`config.mk`:
```
export PLATFORM = ihp-sg13g2
export DESIGN_NAME = wb_stream_hub
export DESIGN_NICKNAME = d
export VERILOG_FILES = /design/src/rtl/wb_stream_hub_pkg.sv /design/src/rtl/wb_stream_hub_fifo.sv /design/src/rtl/wb_stream_hub.sv
export SDC_FILE = /design/constraint.sdc
export NUM_CORES = 1
export LEC_CHECK = 0
export ABC_CLOCK_PERIOD_IN_PS = 3500
export BUFFER_PORTS_ARGS = -buffer_cell sg13g2_buf_4
export CAP_MARGIN = 15
export CORE_ASPECT_RATIO = 1.4
export CORE_MARGIN = 35
export CORE_UTILIZATION = 60
export DETAILED_ROUTE_END_ITERATION = 8
export PLACE_DENSITY = 0.84
export SKIP_LAST_GASP = 1
export SYNTH_ARGS = -nofsm -noshare
export SYNTH_HDL_FRONTEND = slang
export SYNTH_HIERARCHICAL = 1
export SYNTH_SLANG_ARGS = --single-unit
```
`constraint.sdc`:
```
create_clock -name wb_clk_i -period 3.5 [get_ports wb_clk_i]
set_clock_uncertainty 0.15 [all_clocks]
set_input_delay 0.35 -clock wb_clk_i [delete_from_list [all_inputs] [get_ports wb_clk_i]]
set_output_delay 0.35 -clock wb_clk_i [all_outputs]
set_load 0.02 [all_outputs]
```
`src/rtl/wb_stream_hub_pkg.sv`:
```
// Shared constants for the Wishbone-to-stream hub.
// Register offsets, ROUTE/STATUS/CLEAR bit positions, ack FSM states.
package wb_stream_hub_pkg;

  localparam logic [1:0] REG_DATA   = 2'd0;
  localparam logic [1:0] REG_ROUTE  = 2'd1;
  localparam logic [1:0] REG_STATUS = 2'd2;
  localparam logic [1:0] REG_CLEAR  = 2'd3;

  localparam int ROUTE_OUT_LSB = 0;
  localparam int ROUTE_IN_LSB  = 16;

  localparam int ST_TX_CNT_LSB = 0;
  localparam int ST_RX_CNT_LSB = 8;
  localparam int ST_OVF        = 16;
  localparam int ST_UNF        = 17;
  localparam int ST_TX_FULL    = 18;
  localparam int ST_RX_EMPTY   = 19;

  localparam int CLR_FLAGS = 0;
  localparam int CLR_FLUSH = 1;

  typedef enum logic {
    ACK_IDLE = 1'b0,
    ACK_BUSY = 1'b1
  } ack_state_e;

endpackage

```
`src/rtl/wb_stream_hub_fifo.sv`:
```
// stream_fifo: DEPTH-entry valid/ready FIFO with flush and count.
// Ports: push_valid/ready/data, pop_valid/ready/data, count, flush.
module stream_fifo #(
  parameter int W     = 32,
  parameter int DEPTH = 8
) (
  input  logic                       clk,
  input  logic                       rst_n,
  input  logic                       flush,
  input  logic                       push_valid,
  output logic                       push_ready,
  input  logic [W-1:0]               push_data,
  output logic                       pop_valid,
  input  logic                       pop_ready,
  output logic [W-1:0]               pop_data,
  output logic [$clog2(DEPTH):0]     count
);

  localparam int AW   = $clog2(DEPTH);
  localparam int CNTW = AW + 1;

  logic [W-1:0]  mem [DEPTH];
  logic [AW-1:0] wr_ptr;
  logic [AW-1:0] rd_ptr;
  logic          do_push;
  logic          do_pop;

  assign push_ready = (count != CNTW'(DEPTH));
  assign pop_valid  = (count != '0);
  assign pop_data   = mem[rd_ptr];
  assign do_push    = push_valid & push_ready;
  assign do_pop     = pop_valid & pop_ready;

  always_ff @(posedge clk or negedge rst_n) begin
    if (!rst_n) begin
      wr_ptr <= '0;
      rd_ptr <= '0;
      count  <= '0;
    end else if (flush) begin
      wr_ptr <= '0;
      rd_ptr <= '0;
      count  <= '0;
    end else begin
      if (do_push) wr_ptr <= wr_ptr + 1'b1;
      if (do_pop)  rd_ptr <= rd_ptr + 1'b1;
      count <= count + CNTW'(do_push)
                     - CNTW'(do_pop);
    end
  end

  always_ff @(posedge clk) begin
    if (do_push) mem[wr_ptr] <= push_data;
  end

endmodule

```
`src/rtl/wb_stream_hub.sv`:
```
// Wishbone slave buffering host words into a TX FIFO toward N_CH streams
// and collecting one selected stream into an RX FIFO for host reads.
module wb_stream_hub
  import wb_stream_hub_pkg::*;
#(
  parameter int          DATA_W    = 32,
  parameter int          N_CH      = 4,
  parameter int          DEPTH     = 8,
  parameter logic [31:0] BASE_ADDR = 32'h3000_0000
) (
  input  logic                     wb_clk_i,
  input  logic                     wb_rst_i,
  input  logic                     wbs_stb_i,
  input  logic                     wbs_cyc_i,
  input  logic                     wbs_we_i,
  input  logic [3:0]               wbs_sel_i,
  input  logic [31:0]              wbs_dat_i,
  input  logic [31:0]              wbs_adr_i,
  output logic                     wbs_ack_o,
  output logic [31:0]              wbs_dat_o,
  output logic [N_CH-1:0]          m_val,
  output logic [N_CH*DATA_W-1:0]   m_data,
  input  logic [N_CH-1:0]          m_rdy,
  input  logic [N_CH-1:0]          s_val,
  input  logic [N_CH*DATA_W-1:0]   s_data,
  output logic [N_CH-1:0]          s_rdy
);

  localparam int CW   = $clog2(N_CH);
  localparam int CNTW = $clog2(DEPTH) + 1;

  ack_state_e state;
  ack_state_e state_nxt;

  logic [1:0]        off;
  logic              hit;
  logic              req;
  logic              wr_dat;
  logic              wr_route;
  logic              wr_clear;
  logic              rd_req;
  logic              rd_dat;
  logic              flush;

  logic [CW-1:0]     out_sel;
  logic [CW-1:0]     in_sel;
  logic              ovf;
  logic              unf;

  logic              tx_ready;
  logic              tx_valid;
  logic [DATA_W-1:0] tx_head;
  logic [CNTW-1:0]   tx_cnt;
  logic              rx_ready;
  logic              rx_valid;
  logic [DATA_W-1:0] rx_head;
  logic [CNTW-1:0]   rx_cnt;

  logic [31:0]       status;
  logic [31:0]       rd_word;
  logic              unused_ok;

  assign unused_ok = ^{wbs_sel_i, wbs_adr_i[1:0], wbs_dat_i};

  assign off = wbs_adr_i[3:2];
  assign hit = wbs_stb_i & wbs_cyc_i
             & (wbs_adr_i[31:4] == BASE_ADDR[31:4]);
  // Held requests are not re-sampled while ack is up.
  assign req = hit & (state == ACK_IDLE);

  assign wr_dat   = req & wbs_we_i & (off == REG_DATA);
  assign wr_route = req & wbs_we_i & (off == REG_ROUTE);
  assign wr_clear = req & wbs_we_i & (off == REG_CLEAR);
  assign rd_req   = req & ~wbs_we_i;
  assign rd_dat   = rd_req & (off == REG_DATA);
  assign flush    = wr_clear & wbs_dat_i[CLR_FLUSH];

  function automatic logic [CW-1:0] fix_sel(
    input logic [CW-1:0] v
  );
    logic [31:0] wide;
    wide = 32'(v);
    return (wide >= 32'(N_CH)) ? '0 : v;
  endfunction

  stream_fifo #(
    .W     (DATA_W),
    .DEPTH (DEPTH)
  ) u_tx (
    .clk        (wb_clk_i),
    .rst_n      (wb_rst_i),
    .flush      (flush),
    .push_valid (wr_dat),
    .push_ready (tx_ready),
    .push_data  (wbs_dat_i[DATA_W-1:0]),
    .pop_valid  (tx_valid),
    .pop_ready  (m_rdy[out_sel]),
    .pop_data   (tx_head),
    .count      (tx_cnt)
  );

  stream_fifo #(
    .W     (DATA_W),
    .DEPTH (DEPTH)
  ) u_rx (
    .clk        (wb_clk_i),
    .rst_n      (wb_rst_i),
    .flush      (flush),
    .push_valid (s_val[in_sel] & wb_rst_i),
    .push_ready (rx_ready),
    .push_data  (s_data[in_sel*DATA_W +: DATA_W]),
    .pop_valid  (rx_valid),
    .pop_ready  (rd_dat),
    .pop_data   (rx_head),
    .count      (rx_cnt)
  );

  always_ff @(posedge wb_clk_i or negedge wb_rst_i) begin
    if (!wb_rst_i) state <= ACK_IDLE;
    else           state <= state_nxt;
  end

  always_comb begin
    state_nxt = state;
    unique case (state)
      ACK_IDLE: if (hit) state_nxt = ACK_BUSY;
      ACK_BUSY: state_nxt = ACK_IDLE;
      default:  state_nxt = ACK_IDLE;
    endcase
  end

  always_comb begin
    wbs_ack_o = (state == ACK_BUSY);
  end

  always_comb begin
    status = '0;
    status[ST_TX_CNT_LSB +: 8] = 8'(tx_cnt);
    status[ST_RX_CNT_LSB +: 8] = 8'(rx_cnt);
    status[ST_OVF]      = ovf;
    status[ST_UNF]      = unf;
    status[ST_TX_FULL]  = ~tx_ready;
    status[ST_RX_EMPTY] = ~rx_valid;
  end

  always_comb begin
    rd_word = '0;
    unique case (1'b1)
      off == REG_DATA: begin
        if (rx_valid) rd_word[DATA_W-1:0] = rx_head;
      end
      off == REG_ROUTE: begin
        rd_word[ROUTE_OUT_LSB +: CW] = out_sel;
        rd_word[ROUTE_IN_LSB +: CW]  = in_sel;
      end
      off == REG_STATUS: rd_word = status;
      default: rd_word = '0;
    endcase
  end

  always_ff @(posedge wb_clk_i or negedge wb_rst_i) begin
    if (!wb_rst_i) begin
      wbs_dat_o <= '0;
      out_sel   <= '0;
      in_sel    <= '0;
      ovf       <= 1'b0;
      unf       <= 1'b0;
    end else begin
      wbs_dat_o <= rd_req ? rd_word : '0;
      if (wr_route) begin
        out_sel <= fix_sel(wbs_dat_i[ROUTE_OUT_LSB +: CW]);
        in_sel  <= fix_sel(wbs_dat_i[ROUTE_IN_LSB +: CW]);
      end
      if (wr_clear & wbs_dat_i[CLR_FLAGS]) begin
        ovf <= 1'b0;
        unf <= 1'b0;
      end else begin
        if (wr_dat & ~tx_ready) ovf <= 1'b1;
        if (rd_dat & ~rx_valid) unf <= 1'b1;
      end
    end
  end

  always_comb begin
    m_val = '0;
    m_val[out_sel] = tx_valid;
    s_rdy = '0;
    s_rdy[in_sel] = rx_ready & wb_rst_i;
  end

  assign m_data = {N_CH{tx_head}};

endmodule

```
==> results of run 1 <==
Yosys cell counts (all sizes together):
cell type  instances
a21o               2
a22oi             11
or4                5
nand3             16
xnor2              2
nand2b             4
nor2b              4
nand4              9
dfrbpq           571
o21ai             13
mux4             162
nand2             12
nor2              34
mux2             580
a221oi             4
nor3              14
buf              294
or3                6
xor2               8
and2              25
inv               17
a21oi             21
nor4              12
nand3b             6
tiehi              2
and3               2
or2                2
per-stage QoR:
step,total power [uW],std cells
floorplan,13200,2348
global placement,13600,2592
CTS,19800,2690
finish,19700,2690
global route,20300,2690
detailed placement,13800,2592
logic make-up (layout without fill, tap and decap cells):
logic type	after synthesis	after routing
muxes	742	742
buffers and inverters	311	653
DFF	571	571
AOI/OAI and AO/OA	51	51
xor gates and xnor gates	10	10
and+or+nand+nor	151	151
other	2	512
layer usage:
| metal | share of wire, % | vias up | wire length, um | GRT usage [%] |
|---|---|---|---|---|
| Metal5 | 0.0073 | - | 7 | 0 |
| Metal4 | 1.0 | 3 | 977 | 0.0226 |
| Metal3 | 45 | 179 | 43600 | 15.5 |
| Metal2 | 54 | 7460 | 51600 | 23.1 |
| Metal1 | - | 8444 | - | - |
how the worst max path moves through the flow:
stage                      end  depth (start not counted)     startpoint  slack (ns)
2_1_floorplan  u_tx/mem[2][10]                         10  wbs_adr_i[27]        1.37
3_3_place_gp    u_tx/mem[2][0]                          9  wbs_adr_i[27]        0.50
3_5_place_dp    u_tx/mem[0][0]                          9  wbs_adr_i[27]        0.42
4_1_cts         u_tx/mem[0][0]                          9  wbs_adr_i[27]        0.78
5_1_grt         u_tx/mem[0][0]                          9  wbs_adr_i[27]        0.64
6_report        u_tx/mem[2][0]                          9  wbs_adr_i[27]        0.83
worst reg2reg max path: cells and delay by family (launching register included):
family | cells | stage delay (ns)
mux | 1 | 0.21
buf+inv | 1 | 0.31
flops | 1 | 0.20
simple gates | 6 | 1.53
sequential cells by signal, summed over array words and instances, names as in the netlist:
register	flops
in_sel	2
out_sel	2
ovf	1
u_rx/count	4
u_rx/mem	256
u_rx/rd_ptr	3
u_rx/wr_ptr	3
u_tx/count	4
u_tx/mem	256
u_tx/rd_ptr	3
u_tx/wr_ptr	3
unf	1
wbs_ack_o	1
wbs_dat_o	32
area by class of cell:
type                    instances  share of cell area [%]
clock buffers                  98                    7.19
inverters                      17                   0.176
multi-input cells             954                    30.6
flip-flops and latches        571                    45.2
tie cells                     512                    6.01
repair buffers                538                    10.8
power by group through the flow:
stage	logic, uW	clock network, uW	registers [uW]
after global placement	2280	0	11300
after CTS	2380	6020	11400
after global routing	2550	6250	11500
final	2380	5990	11400
after detailed placement	2350	0	11400
after floorplan	2070	0	11200
==> results.ini, run 1 <==
[run_status]
status=finished, violations left
violations=fanout limit

[drt]
route.detailed.drc=0
first_pass_iters=4
via_count=16086
drt_iter0_drc=624
vias_per_cell=5.98
wl_per_cell_um=35.8
final_antenna_net_count=0
drt_wl_total_um=96300

[worst_setup_path]
reg2reg_to=u_tx/mem[2][0]
end_kind=flip-flop
slowest_stage=nor4_2
cp_cell_sequence=buf_4 > nor4_2 > nand4_1 > or3_1 > nor4_1 > nand2_1 > nor4_2 > buf_2 > mux2_2
worst_path_largest_cell_delay_ns=0.56
crit_arrival_ns=2.72
crit_fanout=8
required_ns=3.55
path_common_cell=nor4_2
crit_type=input port to flip-flop
reg2reg_slack_ns=0.98
critical_path_buf_inv_count=2
start_kind=input port
rr_worst_depth=8
timing.rr.start=wbs_ack_o
crit_family=simple AND/OR/NAND/NOR gates

[clock_network]
cts_max_level=4
clk_path_buf_depth=3
insertion_delay_ns=0.32
cts_sinks=571
post_cts.repair.setup_buffers=0
ctsResizeCount=0
path_clk_slew_ns=0.02
root_buffer=buf_16
cts_tree=built
numCtsBuffers=89
ctsHoldBuffers=0

[yosys]
syn-cell-area_mm2=0.0498
yosys_warnings=5
synth_compound_area_share_pct=1.03
yosysUniqueCellTypes=39
ys_ff_latch=571
synth_mux_area_share_pct=33.5
synth_top_area_share_pct=56.1
synthSimpleGateAreaFrac_pct=3.11
syn_inst=1838
synth_comb_area_leader=multiplexers
synth_area_leader_cell=dfrbpq_1
ys_top_cells_by_area=dfrbpq_1 56%, mux2_1 21%, mux4_1 12%
synth-xor-area-share_pct=0.291
ys_seq_area_share_pct=56.1
avgSynthCellArea_um2=27.1

[power]
powerDensity_mw_per_mm2=319
pwr-share-clk_pct=30.3
switchingPower_uw=3200
swShare_pct=16.2
pwr-share-seq_pct=57.6
leakage_uw=1.81
intPower_uw=16500
ir_drop_mv=4.98
pwr-share-comb_pct=12.1

[run]
drv_cap=0

[grt]
grt_usage_pct=9.51
grt_antenna_before_repair=0
grt_max_degree=17
grt_first_pass_wirelength_um=142000
gr-total-overflow=0
grt_pass1_vias=17837

[layout]
nets=2892
fillers=2879
layout-drive-gt1-share_pct=19.6
final_util_pct=75.5
final_common_cell=mux2_1
mostFrequentLayoutCells=572 x mux2_1, 571 x dfrbpq_1, 512 x tiehi
syn_to_final_growth_pct=24.1
antenna_cells=0
stdcell_area_mm2=0.0618
multi_input_area_mm2=0.0189
seq_area_mm2=0.0280

[placement]
placed_area_mm2=0.0574
gp_congestion=0.599
hpwl_um=75000
port_buffers=371
pre_cts_ws_ns=0.423

[sta]
drv_slew=0
finalHoldViolCount=0
slew_headroom_pct=63.8
finalSetupTns_ns=0
setup_viol=0
fin_ws_ns=0.827
rsz0062_at_grt=no
period_needed_ns=2.67
clock.fmax_mhz=374
hold_ws_ns=0.0548
drv_fanout=1
finalCritPeriodShare_pct=76.4
tightestPinTransition_ns=0.907

[die]
design.core.area_mm2=0.0819
die_area_mm2=0.129
fp.dieH_um=411
core.rowCount=89
tap-cell-count=0
die_w_um=314
io_pins=378
initial_core_util_pct=60.9

[hold_path]
min_path_cells=2
whs_endpoint=unf
min-delay-start=wbs_we_i
min_path_type=input port to flip-flop

Power figures use the tool's default switching activity.
==> run 2: changes to the inputs <==
--- a/config.mk
+++ b/config.mk
@@ -5,14 +5,14 @@
 export SDC_FILE = /design/constraint.sdc
 export NUM_CORES = 1
 export LEC_CHECK = 0
-export ABC_CLOCK_PERIOD_IN_PS = 3500
+export ABC_CLOCK_PERIOD_IN_PS = 2400
 export BUFFER_PORTS_ARGS = -buffer_cell sg13g2_buf_4
 export CAP_MARGIN = 15
 export CORE_ASPECT_RATIO = 1.4
 export CORE_MARGIN = 35
-export CORE_UTILIZATION = 60
+export CORE_UTILIZATION = 52
 export DETAILED_ROUTE_END_ITERATION = 8
-export PLACE_DENSITY = 0.84
+export PLACE_DENSITY = 0.77
 export SKIP_LAST_GASP = 1
 export SYNTH_ARGS = -nofsm -noshare
 export SYNTH_HDL_FRONTEND = slang
==> constraint.sdc (replaced) <==
create_clock -name wb_clk_i -period 2.4 [get_ports wb_clk_i]
set_clock_uncertainty 0.15 [all_clocks]
set_input_delay 0.24 -clock wb_clk_i [delete_from_list [all_inputs] [get_ports wb_clk_i]]
set_output_delay 0.24 -clock wb_clk_i [all_outputs]
set_load 0.02 [all_outputs]
==> run 2 against run 1 <==
- the run still ends with fanout limit unresolved
- flip-flop and latch count is the same
- via count rose by 1.6%
- sequential share of layout area shrank 0.72 points
- largest power group unchanged
- clock-buffer cell count is the same
- final cell count is 2.3% higher
- first-iteration DRC count grew 21%
- total power is 46% higher
==> results.ini, run 2 (same netlist as run 1, synthesis figures left out) <==
[power]
powerDensity_mw_per_mm2=459  ; +44%
intPower_uw=24200  ; +46%
leakage_uw=2.55  ; +41%
pwr-share-seq_pct=57.4  ; -0.2 points
pwr-share-clk_pct=30.4  ; about the same
swShare_pct=16.3  ; +0.091 points
power_uw=28900  ; +46%
pwr-share-comb_pct=12.2  ; about the same
ir_drop_mv=5.33  ; +7.0%
switchingPower_uw=4710  ; +47%

[placement]
dp.cells=2621  ; +1.1%
port_buffers=371  ; unchanged
hpwl_um=76300  ; +1.7%
gp_congestion=0.599  ; about the same

[drt]
final_antenna_net_count=0  ; unchanged
wl_per_cell_um=36.2  ; +1.1%
route.detailed.drc=0  ; unchanged
vias_per_cell=5.94  ; -0.71%
via_count=16346  ; +1.6%
drt_wl_total_um=99600  ; +3.5%
first_pass_iters=4  ; unchanged
drt_iter0_drc=758  ; +21%

[sta]
setup_viol=0  ; unchanged
slew_headroom_pct=70.6  ; +6.7 points
finalSetupTns_ns=0  ; unchanged
rsz0062_at_grt=no
clock.fmax_mhz=467
drv_fanout=1  ; unchanged
finalHoldViolCount=0  ; unchanged
finalCritPeriodShare_pct=89.3
tightestPinTransition_ns=0.738  ; -0.168 ns
period_needed_ns=2.14
drv_slew=0  ; unchanged

[die]
initial_core_util_pct=52.6  ; -8.3 points
die_w_um=332  ; +5.8%
die_area_mm2=0.145  ; +12%
fp.dieH_um=436  ; +6.2%
design.core.area_mm2=0.0948  ; +16%
tap-cell-count=0  ; unchanged
io_pins=378  ; unchanged
core.rowCount=96  ; +7.9%

[layout]
nets=2955  ; +2.2%
reg_top3=u_rx/mem (256), u_tx/mem (256), wbs_dat_o (32)
antenna_cells=0  ; unchanged
stdcell_count=2753  ; +2.3%
mostFrequentLayoutCells=572 x mux2_1, 571 x dfrbpq_1, 512 x tiehi
final_common_cell=mux2_1
layout-drive-gt1-share_pct=20.6  ; +0.97 points
syn_to_final_growth_pct=26.1

[worst_setup_path]
cp_cell_sequence=buf_1 > mux4_1 > mux2_1 > buf_4
crit_family=buffers and inverters
reg2reg_slack_ns=0.31  ; -0.67 ns
end_kind=output port
start_kind=flip-flop
crit_arrival_ns=1.75  ; -0.97 ns
crit_fanout=8  ; unchanged
required_ns=2.01  ; -1.54 ns
critical_path_buf_inv_count=2  ; unchanged
crit_type=flip-flop to output port
worst_path_largest_cell_delay_ns=0.43  ; -0.13 ns
slowest_stage=buf_1

[clock_network]
ctsResizeCount=0  ; unchanged
path_clk_slew_ns=0.02  ; about the same
clk_path_buf_depth=3  ; unchanged
post_cts.repair.setup_buffers=0  ; unchanged
cts_max_level=4  ; unchanged
cts_tree=built
root_buffer=buf_16
cts_sinks=571  ; unchanged
numCtsBuffers=89  ; unchanged
insertion_delay_ns=0.32  ; about the same
ctsHoldBuffers=34  ; +34

[grt]
grt_antenna_before_repair=0  ; unchanged
gr-total-overflow=0  ; unchanged
grt_usage_pct=8.77  ; -0.74 points
grt_max_degree=17  ; unchanged
grt_pass1_vias=18428  ; +3.3%
grt_first_pass_wirelength_um=147000  ; +3.6%

[run]
drv_cap=0  ; unchanged

[hold_path]
min_path_type=input port to flip-flop

[run_status]
violations=fanout limit
status=finished, violations left

-- run 2: power groups by stage --
stage / clock network, uW / registers, uW / logic (uW)
floorplan: 0 / 16300 / 3020
detailed placement: 0 / 16700 / 3450
finish: 8780 / 16600 / 3530
global placement: 0 / 16500 / 3360
CTS: 8840 / 16600 / 3530
global route: 9190 / 16700 / 3770
-- run 2: final cells by class --
cell class	instances	area, um2
multi-input cells	954	18900
fillers	3955	31900
clock buffers	98	4450
tie cells	512	3720
inverters	17	109
repair buffers	601	7690
flip-flops and latches	571	28000
-- run 2: path summary, 6_finish.rpt --
kind                                     start         endpoint  cells past startpoint
worst max-delay path            u_tx/rd_ptr[0]      m_data[112]                      4
worst min-delay path              wbs_adr_i[2]              ovf                      4
worst max register to register       wbs_ack_o  u_tx/mem[0][14]                     10
worst min register to register             unf              unf                      2
max in group asynchronous             wb_rst_i   u_tx/rd_ptr[1]                      7
min in group asynchronous             wb_rst_i        wbs_ack_o                      2
-- run 2: per-stage QoR --
stage | util [%] | worst slack (ns) | hold WS (ns) | area [um2]
global route | 66.3 | 0.119 | 0.0366 | 62800
detailed placement | 61.1 | 0.0994 | 0.159 | 57800
floorplan | - | 0.381 | 0.120 | 53500
global placement | 61.1 | 0.148 | 0.141 | 57800
CTS | 66.3 | 0.203 | 0.0246 | 62800
finish | 66.3 | 0.258 | 0.0835 | 62800
-- run 2: worst reg2reg max path, stage delays in order, from the launching register on --
cell and delay (ns):
dfrbpq_1 0.17, nor2_1 0.07, nand4_1 0.09, or3_1 0.23
nor4_1 0.14, buf_1 0.17, nand2b_1 0.15, nor4_2 0.26
buf_8 0.16, buf_1 0.17, mux2_1 0.20
-- run 2: layer usage --
metal | wire [um] | up-vias | global-route usage (%) | part of all wire (%)
Metal1 | - | 8569 | - | -
Metal2 | 52600 | 7613 | 21.0 | 53
Metal3 | 46200 | 161 | 14.6 | 46
Metal4 | 801 | 3 | 0.0203 | 0.80
Metal5 | 36 | - | 0 | 0.036
